Note: the PDK is modified. The flow below ran on ASAP7 with modified .lib files, in which the cells' delays, pin capacitances and power were randomly rescaled. The results are therefore not those of the original ASAP7. The other PDK files (.lef, .gds, wire RC) are unchanged.

===== src/rtl/core_mem_arbiter.sv =====
// Merges the core's fetch and load/store ports onto one memory master port.
// Data has priority, fetch starvation is bounded, and an in-order source FIFO routes responses.
module core_mem_arbiter #(
   parameter int XLEN       = 32,
   parameter int AW         = 32,
   parameter int MAX_OUTST  = 2,
   parameter int STARVE_LIM = 4
) (
   input  logic              clk,
   input  logic              reset,
   input  logic              i_req,
   input  logic [AW-1:0]     i_addr,
   output logic              i_gnt,
   output logic              i_rvalid,
   output logic [XLEN-1:0]   i_rdata,
   input  logic              d_req,
   input  logic              d_we,
   input  logic [XLEN/8-1:0] d_be,
   input  logic [AW-1:0]     d_addr,
   input  logic [XLEN-1:0]   d_wdata,
   output logic              d_gnt,
   output logic              d_rvalid,
   output logic [XLEN-1:0]   d_rdata,
   output logic              m_req,
   output logic              m_we,
   output logic [XLEN/8-1:0] m_be,
   output logic [AW-1:0]     m_addr,
   output logic [XLEN-1:0]   m_wdata,
   input  logic              m_gnt,
   input  logic              m_rvalid,
   input  logic [XLEN-1:0]   m_rdata,
   output logic              protocol_err
);

   localparam int CW = $clog2(MAX_OUTST) + 1;
   localparam int PW = (MAX_OUTST > 1) ? $clog2(MAX_OUTST) : 1;
   localparam int SW = $clog2(STARVE_LIM + 1);

   typedef enum logic {UNLOCKED, LOCKED} lock_state_t;

   lock_state_t          state;
   logic                 lock_src;
   logic [CW-1:0]        count;
   logic [PW-1:0]        wr_ptr;
   logic [PW-1:0]        rd_ptr;
   logic [MAX_OUTST-1:0] fifo;
   logic [SW-1:0]        starve_cnt;

   logic sel_d;
   logic starved;
   logic push;
   logic pop;
   logic fifo_empty;
   logic head_d;

   assign starved    = (starve_cnt == SW'(STARVE_LIM)) && i_req;
   assign sel_d      = (state == LOCKED) ? lock_src : (d_req && !starved);
   assign m_req      = (i_req || d_req) && (count < CW'(MAX_OUTST));
   assign m_we       = sel_d && d_we;
   assign m_be       = sel_d ? d_be : '1;
   assign m_addr     = sel_d ? d_addr : i_addr;
   assign m_wdata    = sel_d ? d_wdata : '0;
   assign i_gnt      = m_gnt && m_req && !sel_d;
   assign d_gnt      = m_gnt && m_req && sel_d;

   assign fifo_empty = (count == '0);
   assign head_d     = fifo[rd_ptr];
   assign push       = m_req && m_gnt;
   assign pop        = m_rvalid && !fifo_empty;
   assign i_rvalid   = pop && !head_d;
   assign d_rvalid   = pop && head_d;
   assign i_rdata    = m_rdata;
   assign d_rdata    = m_rdata;

   always_ff @(posedge clk) begin
      if (reset) begin
         state        <= UNLOCKED;
         lock_src     <= 1'b0;
         count        <= '0;
         wr_ptr       <= '0;
         rd_ptr       <= '0;
         fifo         <= '0;
         starve_cnt   <= '0;
         protocol_err <= 1'b0;
      end else begin
         if (push) begin
            fifo[wr_ptr] <= sel_d;
            wr_ptr       <= (wr_ptr == PW'(MAX_OUTST - 1)) ? '0 : wr_ptr + PW'(1);
         end
         if (pop)
            rd_ptr <= (rd_ptr == PW'(MAX_OUTST - 1)) ? '0 : rd_ptr + PW'(1);

         case ({push, pop})
            2'b10:   count <= count + CW'(1);
            2'b01:   count <= count - CW'(1);
            default: count <= count;
         endcase

         // A response with nothing outstanding is dropped; the flag stays until reset.
         if (m_rvalid && fifo_empty)
            protocol_err <= 1'b1;

         if (i_gnt || !i_req)
            starve_cnt <= '0;
         else if (d_gnt && (starve_cnt != SW'(STARVE_LIM)))
            starve_cnt <= starve_cnt + SW'(1);

         // Once a request is presented unaccepted, its owner keeps the port until m_gnt.
         case (state)
            UNLOCKED: if (m_req && !m_gnt) begin
               state    <= LOCKED;
               lock_src <= sel_d;
            end
            LOCKED:   if (m_gnt) state <= UNLOCKED;
            default:  state <= UNLOCKED;
         endcase
      end
   end

endmodule


===== config.mk =====
export PLATFORM = asap7
export DESIGN_NAME = core_mem_arbiter
export DESIGN_NICKNAME = d
export VERILOG_FILES = /design/src/rtl/core_mem_arbiter.sv
export SDC_FILE = /design/constraint.sdc
export NUM_CORES = 1
export LEC_CHECK = 0
export ABC_CLOCK_PERIOD_IN_PS = 380
export BUFFER_PORTS_ARGS = -buffer_cell BUFx4_ASAP7_75t_R
export CORE_ASPECT_RATIO = 0.75
export CORE_MARGIN = 1
export CORE_UTILIZATION = 38
export CORNER = TC
export CTS_CLUSTER_SIZE = 24
export DETAILED_ROUTE_END_ITERATION = 10
export GPL_TIMING_DRIVEN = 0
export MAX_ROUTING_LAYER = M5
export PLACE_DENSITY = 0.89
export SYNTH_ARGS = -nofsm -noshare
export SYNTH_HDL_FRONTEND = slang
export SYNTH_SLANG_ARGS = --single-unit
export TC_NLDM_LIB_FILES = /design/modified/asap7sc7p5t_AO_RVT_TT_nldm_211120.lib /design/modified/asap7sc7p5t_INVBUF_RVT_TT_nldm_220122.lib /design/modified/asap7sc7p5t_OA_RVT_TT_nldm_211120.lib /design/modified/asap7sc7p5t_SIMPLE_RVT_TT_nldm_211120.lib /design/modified/asap7sc7p5t_SEQ_RVT_TT_nldm_220123.lib

===== constraint.sdc =====
# times in ps, capacitances in fF
create_clock -name clk -period 380 [get_ports clk]
set_clock_uncertainty 5 [all_clocks]
set_input_delay 0 -clock clk [delete_from_list [all_inputs] [get_ports clk]]
set_output_delay 0 -clock clk [all_outputs]
set_load 5 [all_outputs]

===== asap7_excerpts/config.mk =====
# From asap7/config.mk (excerpt)
# A value set with ?= is a default, which the design's own settings replace.
export DONT_USE_CELLS          = *x1p*_ASAP7* *xp*_ASAP7*
export DONT_USE_CELLS          += SDF* ICG*
export IO_PLACER_H             ?= M4
export IO_PLACER_V             ?= M5
export MIN_ROUTING_LAYER       ?= M2
export MIN_CLK_ROUTING_LAYER   ?= M4
export MAX_ROUTING_LAYER       ?= M7

===== asap7_excerpts/tech.lef =====
# From asap7/lef/asap7_tech_1x_201209.lef (excerpt)
LAYER M1
  TYPE ROUTING ;
  DIRECTION VERTICAL ;
  PITCH 0.036 ;
  WIDTH 0.018 ;
END M1
LAYER M2
  TYPE ROUTING ;
  DIRECTION HORIZONTAL ;
  WIDTH 0.018 ;
  PITCH 0.045 0.036 ;
END M2
LAYER M3
  TYPE ROUTING ;
  DIRECTION VERTICAL ;
  PITCH 0.036 ;
  WIDTH 0.018 ;
END M3
LAYER M4
  TYPE ROUTING ;
  DIRECTION HORIZONTAL ;
  PITCH 0.048 ;
  WIDTH 0.024 ;
END M4
LAYER M5
  TYPE ROUTING ;
  DIRECTION VERTICAL ;
  PITCH 0.048 ;
  WIDTH 0.024 ;
END M5
LAYER M6
  TYPE ROUTING ;
  DIRECTION HORIZONTAL ;
  PITCH 0.064 ;
  WIDTH 0.032 ;
END M6
LAYER M7
  TYPE ROUTING ;
  DIRECTION VERTICAL ;
  PITCH 0.064 ;
  WIDTH 0.032 ;
  TYPE ROUTING ;
  DIRECTION VERTICAL ;
END M7
# From asap7/lef/asap7sc7p5t_28_R_1x_220121a.lef (excerpt)
SITE asap7sc7p5t
  CLASS CORE ;
  SIZE 0.054 BY 0.270 ;
END asap7sc7p5t

===== asap7_excerpts/setRC.tcl =====
# From asap7/setRC.tcl (excerpt)
# Resistance in kohm and capacitance in fF, per um of wire. Final timing uses extracted values instead.
set_layer_rc -layer M2 -resistance 4.62311E-02 -capacitance 1.84542E-01
set_layer_rc -layer M3 -resistance 3.63251E-02 -capacitance 1.53955E-01
set_layer_rc -layer M4 -resistance 2.03083E-02 -capacitance 1.89434E-01
set_layer_rc -layer M5 -resistance 1.93005E-02 -capacitance 1.71593E-01
set_layer_rc -layer M6 -resistance 1.18619E-02 -capacitance 1.76146E-01
set_layer_rc -layer M7 -resistance 1.25311E-02 -capacitance 1.47030E-01
set_wire_rc -signal -resistance 3.23151E-02 -capacitance 1.73323E-01
set_wire_rc -clock -resistance 5.13971E-02 -capacitance 1.44549E-01

===== asap7_excerpts/modified/cells.lib =====
/* Modified .lib (not the original ASAP7 values) */
/* Excerpt of the modified library that the flow read. It holds, for a selection of cell families,
   the type with the most instances after synthesis (run 1). It also covers part of the worst setup
   path after layout (run 1). Some of that path's arcs have their delay table, with only the index
   points near the path's slews and loads. Further tables are examples, with their first few index
   points only. Units and nominal conditions, the same in each file, are given once. Everything else
   is left out. */
/* /design/modified/asap7sc7p5t_AO_RVT_TT_nldm_211120.lib (modified) */
library (asap7sc7p5t_AO_RVT_TT_nldm_211120) {
  delay_model : table_lookup;
  capacitive_load_unit (1,ff);
  leakage_power_unit : "1pW";
  time_unit : "1ps";
  voltage_unit : "1V";
  nom_voltage : 0.7;
  lu_table_template (delay_template_7x7_x1) {
    variable_1 : input_net_transition;
    variable_2 : total_output_net_capacitance;
  }
  cell (AO21x1_ASAP7_75t_R) {
    area : 0.08748;
    leakage_power () {
      value : 118.906;
    }
    pin (Y) {
      direction : output;
      function : "(A1 * A2) + (B)";
      max_capacitance : 46.08;
    }
    pin (A1) {
      direction : input;
      capacitance : 0.467061;
    }
    pin (A2) {
      direction : input;
      capacitance : 0.478817;
    }
    pin (B) {
      direction : input;
      capacitance : 0.479419;
    }
  }
  cell (AO31x2_ASAP7_75t_R) {
    area : 0.23328;
    pin (Y) {
      direction : output;
      function : "(A1 * A2 * A3) + (B)";
      max_capacitance : 92.16;
      timing () {
        related_pin : "A3";
        timing_sense : positive_unate;
        timing_type : combinational;
        cell_fall (delay_template_7x7_x1) {
          index_1 ("10, 20");
          index_2 ("2.88, 5.76");
          values ( \
            "18.5682, 22.5355", \
            "20.5456, 24.509" \
          );
        }
      }
    }
    pin (A1) {
      direction : input;
      capacitance : 0.93035;
    }
    pin (A2) {
      direction : input;
      capacitance : 0.86599;
    }
    pin (A3) {
      direction : input;
      capacitance : 0.857346;
    }
    pin (B) {
      direction : input;
      capacitance : 0.765891;
    }
  }
}
/* /design/modified/asap7sc7p5t_INVBUF_RVT_TT_nldm_220122.lib (modified) */
library (asap7sc7p5t_INVBUF_RVT_TT_nldm_211120) {
  lu_table_template (delay_template_7x7_x1) {
    variable_1 : input_net_transition;
    variable_2 : total_output_net_capacitance;
  }
  power_lut_template (power_template_7x7_x1) {
    variable_1 : input_transition_time;
    variable_2 : total_output_net_capacitance;
  }
  cell (BUFx2_ASAP7_75t_R) {
    area : 0.0729;
    leakage_power () {
      value : 144.612;
    }
    pin (Y) {
      direction : output;
      function : "A";
      max_capacitance : 92.16;
      internal_power () {
        related_pin : "A";
        rise_power (power_template_7x7_x1) {
          index_1 ("5, 10");
          index_2 ("1.44, 2.88");
          values ( \
            "0.177269, 0.185746", \
            "0.173551, 0.181324" \
          );
        }
      }
    }
    pin (A) {
      direction : input;
      capacitance : 0.464823;
    }
  }
  cell (BUFx4_ASAP7_75t_R) {
    area : 0.10206;
    pin (Y) {
      direction : output;
      function : "A";
      max_capacitance : 184.32;
      timing () {
        related_pin : "A";
        timing_sense : positive_unate;
        timing_type : combinational;
        cell_rise (delay_template_7x7_x1) {
          index_1 ("5, 10");
          index_2 ("2.88, 5.76");
          values ( \
            "29.2232, 33.9277", \
            "31.2528, 36.164" \
          );
        }
      }
    }
    pin (A) {
      direction : input;
      capacitance : 0.468713;
    }
  }
  cell (INVx1_ASAP7_75t_R) {
    area : 0.04374;
    leakage_power () {
      value : 47.0661;
    }
    pin (Y) {
      direction : output;
      function : "!A";
      max_capacitance : 46.08;
      timing () {
        related_pin : "A";
        timing_sense : negative_unate;
        timing_type : combinational;
        cell_rise (delay_template_7x7_x1) {
          index_1 ("5, 10");
          index_2 ("0.72, 1.44");
          values ( \
            "4.97315, 7.0857", \
            "6.26354, 8.36345" \
          );
        }
      }
    }
    pin (A) {
      direction : input;
      capacitance : 0.458747;
    }
  }
}
/* /design/modified/asap7sc7p5t_OA_RVT_TT_nldm_211120.lib (modified) */
library (asap7sc7p5t_OA_RVT_TT_nldm_211120) {
  lu_table_template (delay_template_7x7_x1) {
    variable_1 : input_net_transition;
    variable_2 : total_output_net_capacitance;
  }
  cell (OA211x2_ASAP7_75t_R) {
    area : 0.11664;
    leakage_power () {
      value : 158.446;
    }
    pin (Y) {
      direction : output;
      function : "(A1 * B * C) + (A2 * B * C)";
      max_capacitance : 92.16;
      timing () {
        related_pin : "A1";
        timing_sense : positive_unate;
        timing_type : combinational;
        cell_rise (delay_template_7x7_x1) {
          index_1 ("5, 10, 20");
          index_2 ("1.44, 2.88");
          values ( \
            "26.8307, 31.1006", \
            "28.2677, 32.5431", \
            "31.4244, 35.6842" \
          );
        }
      }
    }
    pin (A1) {
      direction : input;
      capacitance : 0.453926;
    }
    pin (A2) {
      direction : input;
      capacitance : 0.480724;
    }
    pin (B) {
      direction : input;
      capacitance : 0.366245;
    }
    pin (C) {
      direction : input;
      capacitance : 0.376142;
    }
  }
}
/* /design/modified/asap7sc7p5t_SIMPLE_RVT_TT_nldm_211120.lib (modified) */
library (asap7sc7p5t_SIMPLE_RVT_TT_nldm_211120) {
  lu_table_template (delay_template_7x7_x1) {
    variable_1 : input_net_transition;
    variable_2 : total_output_net_capacitance;
  }
  power_lut_template (power_template_7x7_x1) {
    variable_1 : input_transition_time;
    variable_2 : total_output_net_capacitance;
  }
  cell (AND2x2_ASAP7_75t_R) {
    area : 0.08748;
    pin (Y) {
      direction : output;
      function : "(A * B)";
      max_capacitance : 92.16;
      timing () {
        related_pin : "A";
        timing_sense : positive_unate;
        timing_type : combinational;
        cell_fall (delay_template_7x7_x1) {
          index_1 ("20, 40");
          index_2 ("1.44, 2.88");
          values ( \
            "34.8249, 39.0882", \
            "43.9225, 48.3085" \
          );
        }
      }
    }
    pin (A) {
      direction : input;
      capacitance : 0.343161;
    }
    pin (B) {
      direction : input;
      capacitance : 0.373689;
    }
  }
  cell (AND3x1_ASAP7_75t_R) {
    area : 0.08748;
    leakage_power () {
      value : 54.4104;
    }
    pin (Y) {
      direction : output;
      function : "(A * B * C)";
      max_capacitance : 46.08;
      internal_power () {
        related_pin : "C";
        rise_power (power_template_7x7_x1) {
          index_1 ("5, 10");
          index_2 ("0.72, 1.44, 2.88");
          values ( \
            "0.107688, 0.112385, 0.117434", \
            "0.104147, 0.108629, 0.113708" \
          );
        }
      }
    }
    pin (A) {
      direction : input;
      capacitance : 0.418726;
    }
    pin (B) {
      direction : input;
      capacitance : 0.392641;
    }
    pin (C) {
      direction : input;
      capacitance : 0.392126;
    }
  }
  cell (NAND2x1_ASAP7_75t_R) {
    area : 0.08748;
    leakage_power () {
      value : 88.4984;
    }
    pin (Y) {
      direction : output;
      function : "(!A) + (!B)";
      max_capacitance : 46.08;
    }
    pin (A) {
      direction : input;
      capacitance : 0.792146;
    }
    pin (B) {
      direction : input;
      capacitance : 0.792265;
    }
  }
  cell (NAND2x2_ASAP7_75t_R) {
    area : 0.1458;
    pin (Y) {
      direction : output;
      function : "(!A) + (!B)";
      max_capacitance : 92.16;
      timing () {
        related_pin : "A";
        timing_sense : negative_unate;
        timing_type : combinational;
        cell_rise (delay_template_7x7_x1) {
          index_1 ("10, 20");
          index_2 ("2.88, 5.76, 11.52");
          values ( \
            "20.0949, 27.9926, 43.3808", \
            "25.0446, 32.8781, 48.3037" \
          );
        }
      }
    }
    pin (A) {
      direction : input;
      capacitance : 1.53764;
    }
    pin (B) {
      direction : input;
      capacitance : 1.63162;
    }
  }
  cell (NOR2x1_ASAP7_75t_R) {
    area : 0.08748;
    leakage_power () {
      value : 56.6233;
    }
    pin (Y) {
      direction : output;
      function : "(!A * !B)";
      max_capacitance : 46.08;
      timing () {
        related_pin : "A";
        timing_sense : negative_unate;
        timing_type : combinational;
        cell_rise (delay_template_7x7_x1) {
          index_1 ("5, 10");
          index_2 ("0.72, 1.44, 2.88");
          values ( \
            "6.7422, 8.78036, 12.7955", \
            "7.83449, 9.88874, 13.9248" \
          );
        }
      }
    }
    pin (A) {
      direction : input;
      capacitance : 0.781061;
    }
    pin (B) {
      direction : input;
      capacitance : 0.7934;
    }
  }
  cell (OR3x1_ASAP7_75t_R) {
    area : 0.08748;
    leakage_power () {
      value : 94.835;
    }
    pin (Y) {
      direction : output;
      function : "(A) + (B) + (C)";
      max_capacitance : 46.08;
      timing () {
        related_pin : "A";
        timing_sense : positive_unate;
        timing_type : combinational;
        cell_rise (delay_template_7x7_x1) {
          index_1 ("5, 10");
          index_2 ("0.72, 1.44");
          values ( \
            "11.309, 13.9102", \
            "12.7333, 15.3297" \
          );
        }
      }
    }
    pin (A) {
      direction : input;
      capacitance : 0.573764;
    }
    pin (B) {
      direction : input;
      capacitance : 0.53647;
    }
    pin (C) {
      direction : input;
      capacitance : 0.536748;
    }
  }
  cell (XNOR2x2_ASAP7_75t_R) {
    area : 0.16038;
    leakage_power () {
      value : 191.595;
    }
    pin (Y) {
      direction : output;
      function : "(A * B) + (!A * !B)";
      max_capacitance : 92.16;
      timing () {
        related_pin : "A";
        timing_sense : positive_unate;
        timing_type : combinational;
        when : "B";
        cell_rise (delay_template_7x7_x1) {
          index_1 ("5, 10, 20");
          index_2 ("1.44, 2.88, 5.76");
          values ( \
            "29.9411, 34.9941, 43.6717", \
            "31.5197, 36.5721, 45.2514", \
            "34.5936, 39.6292, 48.2762" \
          );
        }
      }
    }
    pin (A) {
      direction : input;
      capacitance : 0.778124;
    }
    pin (B) {
      direction : input;
      capacitance : 0.752278;
    }
  }
}
/* /design/modified/asap7sc7p5t_SEQ_RVT_TT_nldm_220123.lib (modified) */
library (asap7sc7p5t_SEQ_RVT_TT_nldm_220123) {
  lu_table_template (delay_template_7x7) {
    variable_1 : input_net_transition;
    variable_2 : total_output_net_capacitance;
  }
  power_lut_template (passive_power_template_7x1) {
    variable_1 : input_transition_time;
  }
  cell (DFFHQNx1_ASAP7_75t_R) {
    area : 0.2916;
    leakage_power () {
      value : 257.305;
    }
    pin (QN) {
      direction : output;
      function : "IQN";
      max_capacitance : 46.08;
      timing () {
        related_pin : "CLK";
        timing_sense : non_unate;
        timing_type : rising_edge;
        cell_fall (delay_template_7x7) {
          index_1 ("20, 40");
          index_2 ("2.88, 5.76");
          values ( \
            "46.6866, 55.7604", \
            "50.7949, 59.8702" \
          );
        }
      }
    }
    pin (CLK) {
      direction : input;
      capacitance : 0.346557;
      internal_power () {
        when : "(!D * !QN)";
        fall_power (passive_power_template_7x1) {
          index_1 ("5, 10");
          values ( \
            "0.550884, 0.547589" \
          );
        }
      }
    }
    pin (D) {
      direction : input;
      capacitance : 0.40794;
    }
    ff (IQN,IQNN) {
      clocked_on : "CLK";
      next_state : "!D";
    }
  }
}

# results with the modified .lib
## Word level (Yosys, flattened, before mapping)

Index checks and enable logic that the tools add are counted.

- Output and inout port bits: 139
- Input bits: 139
- Bits in registers: 12
- Logic and storage cells: 63

- Eq/ne operators: 4
- Add/sub/neg operators: 5
- $lt $le $gt $ge: 4
- Multiplexer cells: 15
- Bitwise operators: 1
- Reduce and logical (&&, ||, !) cells: 26

Operators by type and width:

| kind | number |
|---|---|
| 32-bit two-way mux | 2 |
| 1-bit logical AND | 14 |
| 1-bit two-way mux | 8 |
| 1-bit logical NOT | 6 |
| 1-bit by 2-bit < comparator with 1-bit output, second input constant | 2 |
| 4-bit two-way mux | 1 |
| 2-bit case mux with 2 select lines | 1 |
| 3-bit by 1-bit adder with 3-bit output, second input constant | 1 |
| 3-bit == test, second input constant | 1 |
| 3-bit != test, second input constant | 1 |
| 1-bit adder, second input constant | 2 |
| 2-bit by 1-bit adder with 2-bit output, second input constant | 1 |
| 2-bit bitwise mux | 1 |
| 2-bit by 1-bit == test with 1-bit output, second input constant | 1 |
| 2-bit == test, second input constant | 1 |
| 2-bit logical NOT | 1 |
| 1-bit logical OR | 2 |
| 2-bit < comparator, second input constant | 1 |
| 1-bit case mux with 2 select lines | 1 |
| 2-bit AND reduction | 1 |
| 2-bit nonzero test | 1 |
| 2-bit OR reduction | 1 |
| 2-bit by 1-bit subtractor with 2-bit output, second input constant | 1 |
| 1-bit demux with 1-bit select | 1 |
| 2 further kinds | 2 |

## Longest topological paths before layout

Gate-level depths: netlist (run 1).

- Depth after elaboration: 9
- Gate-level depth with buffers: 6
- Gate-level depth less buffers: 5

## Worst setup path before layout (run 1)

Ideal clock, no wire load.

- Kind: reg2reg
- Start: reg count[1]
- End: reg fifo[0]
- Arrival: 200.7 ps
- Slack: 170.5 ps
- Required time: 371.2 ps
- Stages on the path, launching flop included: 7
- Buffers on the path: 2
- Setup time: 3.8 ps
- Cells stage by stage: DFFHQNx1 OA211x2 BUFx6f NAND2x2 NAND2x1 OA211x2 BUFx6f

- Longest elaborated chain between the ends: 3

Ends and longest elaborated chain:

| what | RTL line | source |
|---|---|---|
| from (decl) | 43 | `logic [CW-1:0] count;` |
| from (signal assigned) | 94 | `2'b10: count <= count + CW'(1);` |
| from (signal assigned) | 95 | `2'b01: count <= count - CW'(1);` |
| from (signal assigned) | 96 | `default: count <= count;` |
| 2-bit < comparator | 58 | `assign m_req = (i_req \|\| d_req) && (count < CW'(MAX_OUTST));` |
| 1-bit logical AND | 58 |  |
| 1-bit logical AND | 68 | `assign push = m_req && m_gnt;` |
| to (signal, indexed assignment) | 87 | `fifo[wr_ptr] <= sel_d;` |
| to (decl) | 46 | `logic [MAX_OUTST-1:0] fifo;` |

No other way between the ends.
A chain may end at the register's enable or synchronous reset.

## Worst setup path after layout (run 1)

- Start: reg starve_cnt[0]
- End: out m_addr[5]

- Longest elaborated chain between the ends: 6

Ends and longest elaborated chain:

| what | RTL line | source |
|---|---|---|
| from (decl) | 47 | `logic [SW-1:0] starve_cnt;` |
| from (signal assigned) | 106 | `starve_cnt <= starve_cnt + SW'(1);` |
| 3-bit == test | 56 | `assign starved = (starve_cnt == SW'(STARVE_LIM)) && i_req;` |
| 1-bit logical AND | 56 |  |
| 1-bit logical NOT | 57 | `assign sel_d = (state == LOCKED) ? lock_src : (d_req && !starved);` |
| 1-bit logical AND | 57 |  |
| 1-bit two-way mux | 57 |  |
| 32-bit two-way mux | 61 | `assign m_addr = sel_d ? d_addr : i_addr;` |
| to (decl) | 27 | `output logic [AW-1:0] m_addr,` |

No other way between the ends.

## Cells and area after synthesis (run 1), for the excerpt's cell types

Instances and area:

| cell type | number | area of all instances (sq um) |
|---|---|---|
| BUFx2 | 77 | 5.613 |
| AND3x1 | 38 | 3.324 |
| AO21x1 | 31 | 2.712 |
| AND2x2 | 13 | 1.137 |
| DFFHQNx1 | 12 | 3.499 |
| NAND2x1 | 10 | 0.875 |
| INVx1 | 8 | 0.350 |
| OA211x2 | 4 | 0.467 |
| NOR2x1 | 4 | 0.350 |
| OR3x1 | 4 | 0.350 |
| NAND2x2 | 2 | 0.292 |
| AO31x2 | 1 | 0.233 |
| XNOR2x2 | 1 | 0.160 |
| types not in the excerpt (14) | 65 | 8.340 |
| total | 270 | 27.702 |

## Cell delays on the worst setup path of the routed design (run 1)

Extracted parasitics: loads include the wires, and delays are computed at the effective capacitance, not at the whole load.

- Kind: reg2out
- Clock arrival at the launching flip-flop: 48.2 ps

Arc by arc:

| cell type | arc | transitions | wire delay to the input (ps) | input slew (ps) | load capacitance (fF) | cell delay (ps) | arrival at the output (ps) |
|---|---|---|---|---|---|---|---|
| DFFHQNx1 | CLK->QN | rise->fall | 0.0 | 23.8 | 4.44 | 52.2 | 100.5 |
| AND2x2 | A->Y | fall->fall | 0.2 | 34.4 | 0.90 | 39.7 | 140.4 |
| AO31x2 | A3->Y | fall->fall | 0.0 | 12.0 | 4.05 | 20.2 | 160.7 |
| NAND2x2 | A->Y | fall->rise | 0.8 | 14.5 | 3.90 | 25.0 | 186.5 |
| BUFx6f | A->Y | rise->rise | 0.2 | 33.0 | 6.42 | 31.7 | 218.4 |
| BUFx4f | A->Y | rise->rise | 0.1 | 17.7 | 6.10 | 29.7 | 248.3 |
| AO21x2 | A2->Y | rise->rise | 0.3 | 21.9 | 0.50 | 17.2 | 265.8 |
| BUFx4 | A->Y | rise->rise | 0.0 | 6.1 | 5.68 | 33.8 | 299.6 |

- Arrival: 300.6 ps
- Required time: 375.0 ps
- Slack: 74.4 ps

# results with the modified .lib
==> impl_metrics.env, run 1 <==
export IMPL_outcome="complete, no violations"
export IMPL_path_clk_slew_ps=24
export IMPL_fin_util_pct=76.8
export IMPL_core_area_um2=71.6
export IMPL_dr_first_iter_drc_count=37
export IMPL_htree_levels=1
export IMPL_async_flop_share_pct=0
export IMPL_fin_total_pwr_mw=0.282
export IMPL_final_max_slew_violation_count=0
export IMPL_antennaDiodeCount=0
export IMPL_yosys_top_cells_count="77 x BUFx2, 38 x AND3x1, 31 x AO21x1"
export IMPL_seqPwrFrac_pct=14.2
export IMPL_cts_tree="done"
export IMPL_yosysWarningCount=1
export IMPL_tns_ps=0
export IMPL_cp_start_kind="register"
export IMPL_crit_fanout=10
export IMPL_setup_ws_ps=74.4
export IMPL_leakage_nw=56.4
export IMPL_route_detailed_wl_per_inst_um=2.06
export IMPL_insertion_delay_ps=48
export IMPL_synth_top_cell_by_area="BUFx2"
export IMPL_synth_top_area_share_pct=20.3
export IMPL_initial_core_util_pct=38.7
export IMPL_grt_pass1_vias=3369
export IMPL_synth_nets=409
export IMPL_hold_violations=0
export IMPL_tightest_slew_ps=56.1
export IMPL_clock_sinks=12
export IMPL_cts_buffers=3
export IMPL_max_freq_mhz=3270
export IMPL_cp_arrival_ps=301
export IMPL_io_pins=278
export IMPL_rsz0062_at_grt="false"
export IMPL_drv_cap=0
export IMPL_gr_usage_all_layers_pct=15.9
export IMPL_dr_pass1_iters=3
export IMPL_slew_headroom_pct=82.5
export IMPL_gp_congestion=0.587
export IMPL_totalWireLength_mm=1.19
export IMPL_fp_dieW_um=11.9
export IMPL_setup_viol=0
export IMPL_crit_required_ps=375
export IMPL_syn_to_final_growth_pct=98.7
export IMPL_pre_cts_slack_ps=128
export IMPL_die_h_um=9.39
export IMPL_clkPwrFrac_pct=9.7
export IMPL_clockBufferDepth=2
export IMPL_power_density_nw_per_um2=5130
export IMPL_rows=27
export IMPL_yosysMostFrequentCell="BUFx2"
export IMPL_fin_crit_sh_pct=80.4
export IMPL_min_path_type="input port to register"
export IMPL_num_vias=3483
export IMPL_die_area_um2=111
export IMPL_synth_distinct_cells=27
export IMPL_finalCriticalPeriod_ps=306
export IMPL_synth_ff_type="DFFHQNx1"
export IMPL_grt_ovfl_total=0
export IMPL_antenna_left=0
export IMPL_num_nets_final=664
export IMPL_drive_above_1_share_pct=77.7
export IMPL_syn_inst=270
export IMPL_numPortBuffers=245
export IMPL_grt_pass1_wl_mm=1.73
export IMPL_p_int_mw=0.179
export IMPL_grt_max_degree=11
export IMPL_seq_area_frac_synth_pct=12.6
export IMPL_pwr_share_comb_pct=76.0
export IMPL_end_kind="primary output"
export IMPL_syn_mean_instance_area_um2=0.103
export IMPL_via_per_inst=6.03
export IMPL_syn_area_um2=27.7
export IMPL_crit_type="register to primary output"
export IMPL_cts_resized=0
export IMPL_switching_share_pct=36.6
export IMPL_irDropWorstVdd_v=0.00155
export IMPL_synth_area_leaders="BUFx2 20%, AND2x4 14%, DFFHQNx1 13%, AND3x1 12%, AO21x1 9.8%"
export IMPL_hpwl_mm=1.09
export IMPL_synth_seq_cells=12
export IMPL_drc_errors=0
export IMPL_p_sw_mw=0.103
export IMPL_root_buffer="BUFx2"
cells by family (layout without fill, tap and decap cells):
kind of cell | Yosys count | in the layout | share of synthesized area (%)
AOI/OAI and AO/OA | 60 | 60 | 22.7
xor gates and xnor gates | 1 | 1 | 0.579
buffers and inverters | 96 | 350 | 26.1
DFF | 12 | 12 | 12.6
and+or+nand+nor | 101 | 101 | 38.1
flip-flops by register name, summed over array words and instances (netlist names):
signal,count
fifo,2
state,1
rd_ptr,1
count,2
protocol_err,1
starve_cnt,3
lock_src,1
wr_ptr,1
final cells by class:
type	count	area, µm²
sequential	12	3.50
tap	54	1.57
timing repair buffer	250	25.4
multi-input combinational	162	17.0
inverter	9	0.408
clock buffer	4	0.394
buffer	87	6.81
fill	399	16.6
power by group through the flow:
stage	Sequential (mW)	Clock [mW]	Combinational [mW]
after floorplan	0.0414	0	0.127
after global placement	0.0416	0	0.213
after detailed placement	0.0417	0	0.215
after CTS	0.0402	0.0276	0.216
after global routing	0.0404	0.0291	0.221
final	0.0402	0.0275	0.215
cells in the final DEF (no fill, tap or decap):
| master | count |
|---|---|
| AND2x2 | 13 |
| AND2x4 | 27 |
| AND3x1 | 38 |
| AND4x1 | 1 |
| AO21x1 | 31 |
| AO21x2 | 10 |
| AO31x2 | 1 |
| AO32x1 | 1 |
| AOI211x1 | 3 |
| AOI21x1 | 2 |
| BUFx2 | 85 |
| BUFx3 | 4 |
| BUFx4 | 245 |
| BUFx4f | 1 |
| BUFx6f | 5 |
| BUFx8 | 1 |
| DFFHQNx1 | 12 |
| INVx1 | 8 |
| INVx2 | 1 |
| NAND2x1 | 10 |
| NAND2x2 | 2 |
| NOR2x1 | 4 |
| OA211x2 | 4 |
| OA21x2 | 4 |
| OA31x2 | 1 |
| OAI21x1 | 3 |
| OR2x2 | 2 |
| OR3x1 | 4 |
| XNOR2x2 | 1 |
metrics by stage:
stage	hold WS, ps	area (µm²)	instances
finish	4.35	55.0	578
global route	3.18	55.0	578
CTS	0.536	55.0	577
detailed placement	21.7	54.3	569
global placement	21.9	54.3	569
floorplan	-9.24	27.7	270
worst paths after layout:
path,slack (ps),to,cells past startpoint,startpoint
hold reg to reg,34,lock_src,1,lock_src
setup / recovery,74,m_addr[5],7,starve_cnt[0]
hold / removal,4,lock_src,4,m_gnt
setup reg to reg,158,fifo[0],6,count[1]
routing by layer:
layer	global-route usage [%]	wire, µm	vias to the layer above
M1	-	-	1336
M2	23.3	351	1608
M3	22.5	476	346
M4	5.75	169	193
M5	9.15	192	0
M6	-	0	0
M7	-	0	-
worst max-delay path, cell delays in order (launching register included):
cell and delay (ps):
DFFHQNx1 52, AND2x2 40, AO31x2 20, NAND2x2 25
BUFx6f 32, BUFx4f 30, AO21x2 17, BUFx4 34
what timing repair did:
action / CTS / global route
hold buffers: 4 / 1
endpoints found under the hold margin: 4 / 1
setup buffers: 0 / 0
Note: power is estimated with default switching activity, not from simulation.
==> run 2: changes to the inputs <==
ABC_CLOCK_PERIOD_IN_PS = 320   (was 380)
CORE_UTILIZATION = 35   (was 38)
PLACE_DENSITY = 0.83   (was 0.89)
clock period = 320 ps   (was 380 ps; I/O delays follow)
# results with the modified .lib
==> run 2 against run 1 <==
Compared with the run above: clock power up 19%; cell count up 0.69%; cell area up 0.42%; register-to-register slack worse by 60 ps; critical path type unchanged; via count about the same; highest routed layer unchanged; worst hold slack worse by 0.88 ps; setup slack worse by 55 ps; count of clock-buffer cells in the layout unchanged; non-clock buffer count up 2.
==> impl_metrics.env, run 2 (synthesis gave the netlist of run 1 again) <==
export IMPL_outcome="complete, no violations"
export IMPL_io_pins=278
export IMPL_reg2regPathDepth=6
export IMPL_critical_path_max_stage_delay_ps=48
export IMPL_power_density_nw_per_um2=6070
export IMPL_crit_fanout=10
export IMPL_crit_slowest_cell="DFFHQNx1"
export IMPL_placed_area_um2=54.3
export IMPL_crit_type="register to primary output"
export IMPL_reg2reg_to="fifo[0]"
export IMPL_crit_required_ps=315
export IMPL_cp_start_kind="register"
export IMPL_fp_dieW_um=12.3
export IMPL_pwr_share_comb_pct=76.1
export IMPL_cts_tree="done"
export IMPL_largest_register="starve_cnt"
export IMPL_cts_resized=0
export IMPL_final_cell_mix="245 x BUFx4, 85 x BUFx2, 38 x AND3x1"
export IMPL_switching_share_pct=36.6
export IMPL_finalCriticalPeriod_ps=301
export IMPL_cp_arrival_ps=296
export IMPL_min_from="m_gnt"
export IMPL_critPathTopFamily="buffers and inverters"
export IMPL_slew_headroom_pct=81.1
export IMPL_drv_cap=0
export IMPL_initial_core_util_pct=35.9
export IMPL_syn_to_final_growth_pct=99.5
export IMPL_end_kind="primary output"
export IMPL_rsz0062_at_grt="false"
export IMPL_grt_max_degree=11
export IMPL_totalWireLength_mm=1.19
export IMPL_cts_buffers=3
export IMPL_gr_usage_all_layers_pct=15.3
export IMPL_whs_path_depth=4
export IMPL_crit_buf_inv=3
export IMPL_setup_viol=0
export IMPL_max_freq_mhz=3320
export IMPL_p_sw_mw=0.123
export IMPL_grt_pass1_wl_mm=1.80
export IMPL_final_common_cell="BUFx4"
export IMPL_drive_above_1_share_pct=77.8
export IMPL_num_vias=3480
export IMPL_clkPwrFrac_pct=9.7
export IMPL_antennaDiodeCount=0
export IMPL_hold_violations=0
export IMPL_p_int_mw=0.213
export IMPL_leakage_nw=56.8
export IMPL_seqPwrFrac_pct=14.2
export IMPL_fin_worst_hold_slack_ps=3.47
export IMPL_hpwl_mm=1.09
export IMPL_r2r_setup_slack_ps=98
export IMPL_via_per_inst=5.98
export IMPL_gp_congestion=0.628
export IMPL_rows=28
export IMPL_r2r_start="count[1]"
export IMPL_fin_crit_sh_pct=94.0
export IMPL_numPortBuffers=245
export IMPL_tightest_slew_ps=60.4
export IMPL_wl_m3_um=503
export IMPL_min_path_type="input port to register"
export IMPL_grt_ovfl_total=0
export IMPL_pre_cts_slack_ps=67.2
export IMPL_setup_ws_ps=19.1
export IMPL_fin_total_pwr_mw=0.336
export IMPL_die_area_um2=119
export IMPL_htree_levels=1
export IMPL_grt_pass1_vias=3321
export IMPL_dp_cells=571
export IMPL_path_clk_slew_ps=24
export IMPL_wl_m4_um=180
export IMPL_wl_m2_um=345
export IMPL_die_h_um=9.70
export IMPL_final_cell_count_no_fill=582
export IMPL_fin_area_um2=55.3
export IMPL_tns_ps=0
export IMPL_clockBufferDepth=2
export IMPL_irDropWorstVdd_v=0.00214
export IMPL_cp_cell_sequence="AND2x2 > AO31x2 > NAND2x2 > BUFx6f > BUFx4f > AO21x2 > BUFx4"
export IMPL_insertion_delay_ps=48
export IMPL_dr_first_iter_drc_count=76
export IMPL_fin_util_pct=71.6
export IMPL_holdPathEnd="lock_src"
export IMPL_dr_pass1_iters=2
export IMPL_clock_sinks=12
export IMPL_final_max_slew_violation_count=0
export IMPL_largest_register_ffs=3
export IMPL_core_area_um2=77.2
export IMPL_antenna_left=0
export IMPL_route_detailed_wl_per_inst_um=2.04
export IMPL_drc_errors=0
export IMPL_root_buffer="BUFx2"
export IMPL_num_nets_final=666
export IMPL_top_regs="starve_cnt: 3 flops, count: 2 flops, fifo: 2 flops"
[run 2: how the worst max path moves through the flow]
stage | startpoint | to | slack, ps | cells past startpoint
floorplan | count[1] | fifo[0] | 111 | 6
global placement | starve_cnt[0] | m_addr[4] | 67 | 7
detailed placement | starve_cnt[0] | m_addr[8] | 67 | 7
CTS | starve_cnt[0] | m_addr[8] | 13 | 7
global route | starve_cnt[0] | m_addr[4] | 6 | 7
finish | starve_cnt[0] | m_addr[8] | 19 | 7
[run 2: cell type report]
type / instances / area [µm²]
well taps: 56 / 1.63
multi-input cells: 162 / 17.0
fillers: 454 / 21.9
repair buffers: 252 / 25.5
inverters: 9 / 0.408
plain buffers: 87 / 6.81
clock buffers: 4 / 0.394
flip-flops and latches: 12 / 3.50
[run 2: per-layer routing]
metal | share of wire [%] | global-route usage [%] | vias to the layer above
M1 | - | - | 1340
M2 | 29 | 21.9 | 1586
M3 | 42 | 21.8 | 356
M4 | 15 | 6.42 | 198
M5 | 13 | 8.00 | 0
M6 | 0 | - | 0
M7 | 0 | - | -
[run 2: worst min-delay path: stages]
cell	delay, ps
BUFx2	16
BUFx4	29
OR3x1	14
AOI211x1	10
[run 2: repair_timing]
action	4_1_cts	5_1_grt
hold buffers	4	1
setup buffers	0	2
setup endpoints to repair	0	5
hold endpoints to repair	4	1
[run 2: power groups by stage]
stage | Sequential, mW | Combinational, mW | Clock (mW)
5_1_grt | 0.0479 | 0.263 | 0.0345
6_report | 0.0478 | 0.255 | 0.0326
2_1_floorplan | 0.0492 | 0.151 | 0
3_5_place_dp | 0.0496 | 0.255 | 0
4_1_cts | 0.0478 | 0.256 | 0.0328
3_3_place_gp | 0.0495 | 0.253 | 0
